### src/rtl/alu32_trace_capture.sv
// alu32_trace_capture: records each ALU transaction {a, b, op, flags, result}
// into a circular FIFO and streams every 104-bit record out as 13 bytes,
// MSB first, over a valid/ready byte interface.
module alu32_trace_capture #(
    parameter int ADDR_W = 4
) (
    input  logic              clk,
    input  logic              reset,
    input  logic              cap_valid,
    output logic              cap_ready,
    input  logic [31:0]       cap_a,
    input  logic [31:0]       cap_b,
    input  logic [2:0]        cap_op,
    input  logic [31:0]       cap_result,
    input  logic              cap_c,
    input  logic              cap_n,
    input  logic              cap_z,
    input  logic              cap_v,
    output logic [7:0]        out_data,
    output logic              out_valid,
    input  logic              out_ready,
    output logic              out_last,
    output logic [ADDR_W:0]   count,
    output logic [15:0]       drop_cnt
);

    localparam int              DEPTH   = 2 ** ADDR_W;
    localparam logic [ADDR_W:0] DEPTH_C = (ADDR_W + 1)'(DEPTH);
    localparam logic [3:0]      LAST_IX = 4'd12;

    typedef enum logic {IDLE, SEND} state_t;

    state_t              state, state_next;
    logic [103:0]        mem [DEPTH];
    logic [ADDR_W-1:0]   wr_ptr, rd_ptr;
    logic [ADDR_W:0]     count_next;
    logic [103:0]        shreg;
    logic [103:0]        record;
    logic [3:0]          idx;
    logic                push, pop, nonempty;

    // Saturating increment for the drop counter: sticks at all-ones.
    function automatic logic [15:0] sat_inc(input logic [15:0] v);
        return (v == 16'hFFFF) ? v : v + 16'd1;
    endfunction

    assign record    = {cap_a, cap_b, 1'b0, cap_op, cap_c, cap_n, cap_z, cap_v, cap_result};
    assign push      = cap_valid && cap_ready;
    assign nonempty  = (count != '0);
    assign out_valid = (state == SEND);
    assign out_data  = shreg[103:96];

    // Serializer next-state and pop decision; a pop on the last byte chains records without a gap.
    always_comb begin
        state_next = state;
        pop        = 1'b0;
        case (state)
            IDLE: begin
                if (nonempty) begin
                    pop        = 1'b1;
                    state_next = SEND;
                end
            end
            SEND: begin
                if (out_ready && idx == LAST_IX) begin
                    if (nonempty) pop = 1'b1;
                    else          state_next = IDLE;
                end
            end
            default: state_next = IDLE;
        endcase
        count_next = count + {{ADDR_W{1'b0}}, push} - {{ADDR_W{1'b0}}, pop};
    end

    // Serializer state register.
    always_ff @(posedge clk) begin
        if (!reset) state <= IDLE;
        else        state <= state_next;
    end

    // FIFO pointers, occupancy and the registered not-full flag.
    always_ff @(posedge clk) begin
        if (!reset) begin
            wr_ptr    <= '0;
            rd_ptr    <= '0;
            count     <= '0;
            cap_ready <= 1'b1;
        end else begin
            if (push) wr_ptr <= wr_ptr + 1'b1;
            if (pop)  rd_ptr <= rd_ptr + 1'b1;
            count     <= count_next;
            cap_ready <= (count_next != DEPTH_C);
        end
    end

    // FIFO storage; data only, never reset.
    always_ff @(posedge clk) begin
        if (push) mem[wr_ptr] <= record;
    end

    // Count records discarded because the FIFO was full.
    always_ff @(posedge clk) begin
        if (!reset)                       drop_cnt <= '0;
        else if (cap_valid && !cap_ready) drop_cnt <= sat_inc(drop_cnt);
    end

    // Shift register and byte index: load on pop, advance on each accepted byte.
    always_ff @(posedge clk) begin
        if (!reset) begin
            shreg    <= '0;
            idx      <= '0;
            out_last <= 1'b0;
        end else if (pop) begin
            shreg    <= mem[rd_ptr];
            idx      <= '0;
            out_last <= 1'b0;
        end else if (state == SEND && out_ready) begin
            shreg    <= {shreg[95:0], 8'h00};
            idx      <= idx + 4'd1;
            out_last <= (idx == LAST_IX - 4'd1);
        end
    end

endmodule
### config.mk
export PLATFORM = asap7
export DESIGN_NAME = alu32_trace_capture
export DESIGN_NICKNAME = d
export VERILOG_FILES = /design/src/rtl/alu32_trace_capture.sv
export SDC_FILE = /design/constraint.sdc
export NUM_CORES = 2
export LEC_CHECK = 0
export BUFFER_PORTS_ARGS = -buffer_cell BUFx2_ASAP7_75t_R
export CORE_ASPECT_RATIO = 1.5
export CORE_MARGIN = 1.5
export CORE_UTILIZATION = 40
export CORNER = TC
export CTS_CLUSTER_SIZE = 14
export DETAILED_ROUTE_END_ITERATION = 10
export PLACE_DENSITY = 0.58
export SYNTH_ARGS = -nofsm -noshare
export SYNTH_HDL_FRONTEND = slang
export SYNTH_SLANG_ARGS = --single-unit
export TNS_END_PERCENT = 1
### constraint.sdc
# times in ps, capacitances in fF
create_clock -name clk -period 425 [get_ports clk]
set_input_delay 42.5 -clock clk [delete_from_list [all_inputs] [get_ports clk]]
set_output_delay 42.5 -clock clk [all_outputs]
set_load 1 [all_outputs]
---- Yosys cells after proc, flatten, opt, wreduce, memory -nomap -nowiden ----
Memory sizes are Yosys's and may differ from the RTL's. A register that Yosys moved wholly into a read port is not among the register bits.
Index checks and enable logic that the tools add are counted.
cells by class
  add/sub/neg operators ................... 6
  equal/unequal tests ..................... 4
  multiplexer cells ....................... 11
  bitwise operators ....................... 3
  reductions and logical operators ........ 9
operator list
  cell                                                             count
  104-bit two-way mux                                              2
  16-bit by 1-bit adder with 16-bit output, second input constant  1
  16-bit == test, second input constant                            1
  4-bit by 1-bit adder with 4-bit output, second input constant    3
  4-bit == test, second input constant                             2
  4-bit two-way mux                                                2
  5-bit by 1-bit adder with 5-bit output                           1
  1-bit two-way mux                                                5
  5-bit inequality test, second input constant                     1
  5-bit nonzero test                                               1
  5-bit by 1-bit subtractor with 5-bit output                      1
  1-bit logical AND                                                4
  1-bit case mux with 2 select lines                               2
  1-bit inverter                                                   3
  2-bit AND reduction                                              1
  2-bit nonzero test                                               1
  2-bit OR reduction                                               1
  1-bit zero test                                                  1
word-level totals
  register bits after elaboration ......... 140
  RAM bits ................................ 1648
  input port bits ......................... 107
  output and inout port bits .............. 32
  logic and storage cells ................. 43
  memories kept ........................... 1
memories
  name  depth  bits a word  read ports  clocked after memory_dff  write ports  RTL line  RTL
  mem   16     103          1           1                         1            34        logic [103:0] mem [DEPTH];

---- Depth between registers and ports, before layout ----
  depth in word-level cells ............... 6
  depth in mapped cells ................... 12
  depth with buffers taken out ............ 11

---- Worst setup path after synthesis ----
Ideal clock, no wire load.
  path type ............................... register to register
  start point ............................. register count[1]
  end point ............................... register cap_ready
  setup time .............................. 7.4 ps
  data arrival time ....................... 417.4 ps
  data required time ...................... 417.6 ps
  path slack .............................. 0.2 ps
  cell stages (with the launch flop) ...... 13
  buffers on the path ..................... 2
  period minus slack after synthesis ...... 424.8 ps
  cell sequence ........................... DFFHQNx1 AND4x1 NAND2x1 OAI21x1 BUFx2 BUFx2 OR2x2 FAx1 NOR2x1 AO32x1 XNOR2x2 NAND2x1 OR5x1
on the way
  word-level cells in the longest chain between the ends .. 6
  elaborated cells on any way between the ends .. 7
  classes of those cells .................. add/sub (2); eq/ne (1); mux (3); reduce/logical (1)
RTL lines
  what                                             RTL line  RTL
  start, declared                                  23        output logic [ADDR_W:0] count,
  start signal, assigned                           91        count <= count_next;
  5-bit nonzero test                               49        assign nonempty = (count != '0);
  1-bit two-way mux                                59, 66
  1-bit two-way mux                                65        if (out_ready && idx == LAST_IX) begin
  1-bit case mux with 2 select lines               57        case (state)
  5-bit by 1-bit subtractor with 5-bit output (*)  72        count_next = count + {{ADDR_W{1'b0}}, push} - {{ADDR_W{1'b0}}, pop};
  5-bit inequality test (*)                        92        cap_ready <= (count_next != DEPTH_C);
  end signal, assigned                             92
  end, declared                                    10        output logic cap_ready,
Every way passes the cells marked *; elsewhere a longest branch is shown, timed or not.
A chain may end at the register's enable or synchronous reset.

==> out/summary.txt <==
Synthesized area - 1152 µm²
Vias in the first global route - 68.75k
Clk Latency, worst-skew pair - 124 ps
Max VDD drop - 0.006290 V
Count of different cell masters after synthesis - 44
Vias - 76.90k
Power Density - 14840 nW/µm²
M3 routed WL - 14410 µm
Worst hold endpoint - mem[7][16]
Routed len/inst - 2.930 µm
Warnings from Yosys - 1
GR Overflow Total - 0
Period utilization - 98.06%
Reg2Reg Depth - 5
Setup slack, reg-to-reg - 8 ps
Post-CTS setup buffers - 0
Sequential area share after synthesis - 45.34%
M4 routed WL - 2045 µm
Total wire length - 28190 µm
H-tree depth - 4
Drt pass-1 iters - 6
Syn_nets - 8845
Remaining DRCs - 0
TritonCTS Sinks - 1792
Sequential share of power - 42.0%
Crit. End Element - register
Leak - 1175 nW
Crit Path Category - register to register
Syn Inst Count - 8737
Clk pwr share - 29.2%
Clk_skew - 15.02 ps
Routability cong. - 0.5555
Antenna diode count - 0
Worst Hold Path Cells - 5
Int Pwr - 13.50 mW
Async SR Flop Fraction - 0%
Measured slew at the worst slew-check pin - 326.8 ps
RSZ-0062 raised after global routing - no
Final setup viols - 0
CP max FO - 132
Crit path time final - 416.8 ps
Fin nets - 9101
WL M2 - 11250 µm
Dominant synthesized flop cell - DFFHQNx1
Core area - 2873 µm²
Detailed placer's ending HPWL - 17020 µm
Mean Syn Cell Area - 0.1319 µm²
Top Ports - 139
Initial DRC count - 1919
Post-Route Setup TNS - 0 ps
Port-buffer cells - 138
Worst-path clk slew - 14 ps
Switching Power - 5.048 mW
Setup crit start kind - register
Total global-route track usage - 10.16%
Vias per Instance - 7.995
Hold Vio Cnt, Final - 0
Largest net degree at the start of global routing - 133
Relative max-transition margin - -2.123%
Violated checks - max-slew violations
Initial Util - 40.11%
FP Rows - 243
Worst EP arrival - 532 ps
HP Class - primary input to register
Clock buffer count from CTS - 153
Switch share - 27.21%
First-pass GRT wire length - 41380 µm
Yosys reg bits - 1792
Post-route ant nets - 0
CTS tree - built
Maxcap violations - 0
Status - complete, but fails checks
Combinational power share - 28.9%
Die Footprint - 3219 µm²
Max-slew violations - 14
Bufs on Longest Clock Path - 4
Worst EP required - 540 ps
Area delta synth->final - 8.456%
Die width - 46.83 µm
Die H - 68.74 µm
Worst flop-to-flop path endpoint - shreg[20]
Finished Cell Area - 1250 µm²
DP Area - 1146 µm²
Clock root cell - BUFx16f
Start point of the worst hold path - cap_result[16]
Share of layout cells above drive strength 1 - 25.72%
Fmax - 2399 MHz
[metal layers]
layer / track usage [%] / part of all wire [%] / vias to the layer above
M7: 0 / 0 / -
M6: 0 / 0 / 0
M5: 1.365 / 1.7 / 0
M4: 1.511 / 7.3 / 340
M3: 22.20 / 51 / 3521
M2: 23.87 / 40 / 43110
M1: - / - / 29920
[kinds of logic after synthesis]
group,after synthesis,synth area share [%]
adders and majority gates,1,0.01771
buffers and inverters,1170,7.440
AOI/OAI and AO/OA,2928,25.34
DFF,1792,45.34
xor gates and xnor gates,15,0.2113
and+or+nand+nor,2831,21.65
[layout make-up]
cell class / count / area, µm²
fill: 13460 / 1623
multi-input combinational: 5775 / 544.2
sequential: 1792 / 522.6
timing repair buffer: 933 / 83.06
clock buffer: 168 / 66.40
tap: 608 / 17.73
inverter: 338 / 15.09
clock inverter: 4 / 0.8165
[stage by stage]
| step | utilization, % | instances | total power [mW] | worst slack [ps] | hold slack [ps] |
|---|---|---|---|---|---|
| floorplan | - | 8737 | 12.42 | 0.1838 | 50.70 |
| global placement | 39.88 | 8939 | 13.08 | 40.41 | 64.77 |
| detailed placement | 39.88 | 8939 | 13.10 | 42.45 | 63.99 |
| CTS | 43.50 | 9618 | 18.61 | 35.94 | 0.1551 |
| global route | 43.50 | 9618 | 19.07 | 7.694 | 15.02 |
| finish | 43.50 | 9618 | 18.55 | 8.229 | 24.91 |
[Yosys cell counts (40+ instances only)]
master    instances  area, µm²
AO221x1          63      9.185
NAND2x1         323      28.26
AO21x2           40      4.082
AO222x2          63      11.02
INVx1           333      14.57
AO21x1         2015      176.3
AO22x1          164      21.52
OR2x2           158      13.82
OA33x2           60      8.748
DFFHQNx1       1792      522.5
AND2x2          430      37.62
OR3x1            43      3.762
AND3x1           64      5.599
OA211x2         426      49.69
OAI21x1          50      5.832
BUFx2           567      41.33
BUFx3           165      14.43
OR4x1            92      9.390
NOR2x1         1703      149.0
BUFx6f           68      9.914
[worst max path at each step]
stage / startpoint / to / slack (ps) / cells after the start
after floorplan: count[1] / cap_ready / 0.2 / 12
after global placement: idx[2] / cap_ready / 40 / 11
after detailed placement: register / shreg[77] / 42 / 8
after CTS: register / shreg[4] / 36 / 8
after global routing: count[2] / shreg[85] / 8 / 7
final: register / shreg[20] / 8 / 5
[registers in the layout, summed over array words and instances, names as in the netlist, named ones only]
signal / cells
cap_ready: 1
count: 5
drop_cnt: 16
idx: 4
mem: 1648
out_last: 1
out_valid: 1
rd_ptr: 4
shreg: 104
wr_ptr: 4
[repair_timing]
| item | in CTS | in global routing |
|---|---|---|
| hold buffers | 507 | 0 |
| endpoints found under the hold margin | 1689 | 0 |
| gates resized for setup | 0 | 0 |
[power groups by stage]
stage / clock network, mW / logic [mW] / registers [mW]
after floorplan: 0 / 4.62 / 7.81
after detailed placement: 0 / 5.18 / 7.92
after global placement: 0 / 5.16 / 7.92
after CTS: 5.46 / 5.36 / 7.79
final: 5.41 / 5.36 / 7.78
after global routing: 5.63 / 5.61 / 7.84
[cell usage in the layout, fill, tap and decap left out, types with 3 or more instances in the layout]
cell,n
AND4x1,6
BUFx16f,17
OA211x2,426
BUFx24,142
BUFx10,19
AO222x2,63
OA21x2,3
INVx2,3
OR4x1,92
AO221x1,63
AO32x1,9
BUFx3,146
AO22x1,164
INVx8,3
OR3x2,3
NOR2x1,1703
BUFx6f,118
DFFHQNx3,3
AND2x2,430
INVx1,331
AND3x1,64
AO21x1,2015
NAND2x1,323
BUFx2,659
DFFHQNx1,1788
OAI22x1,6
OR3x1,43
AOI21x1,28
OAI21x1,50
XNOR2x2,11
AO21x2,40
OR2x2,158
OA33x2,60
INVx3,3
[worst max-delay path: stages, from the launching register on]
cell and delay, ps:
DFFHQNx3 93, BUFx6f 56, OA211x2 87, OA33x2 43, AOI21x1 18, NOR2x1 19
Power figures use the tool's default switching activity.
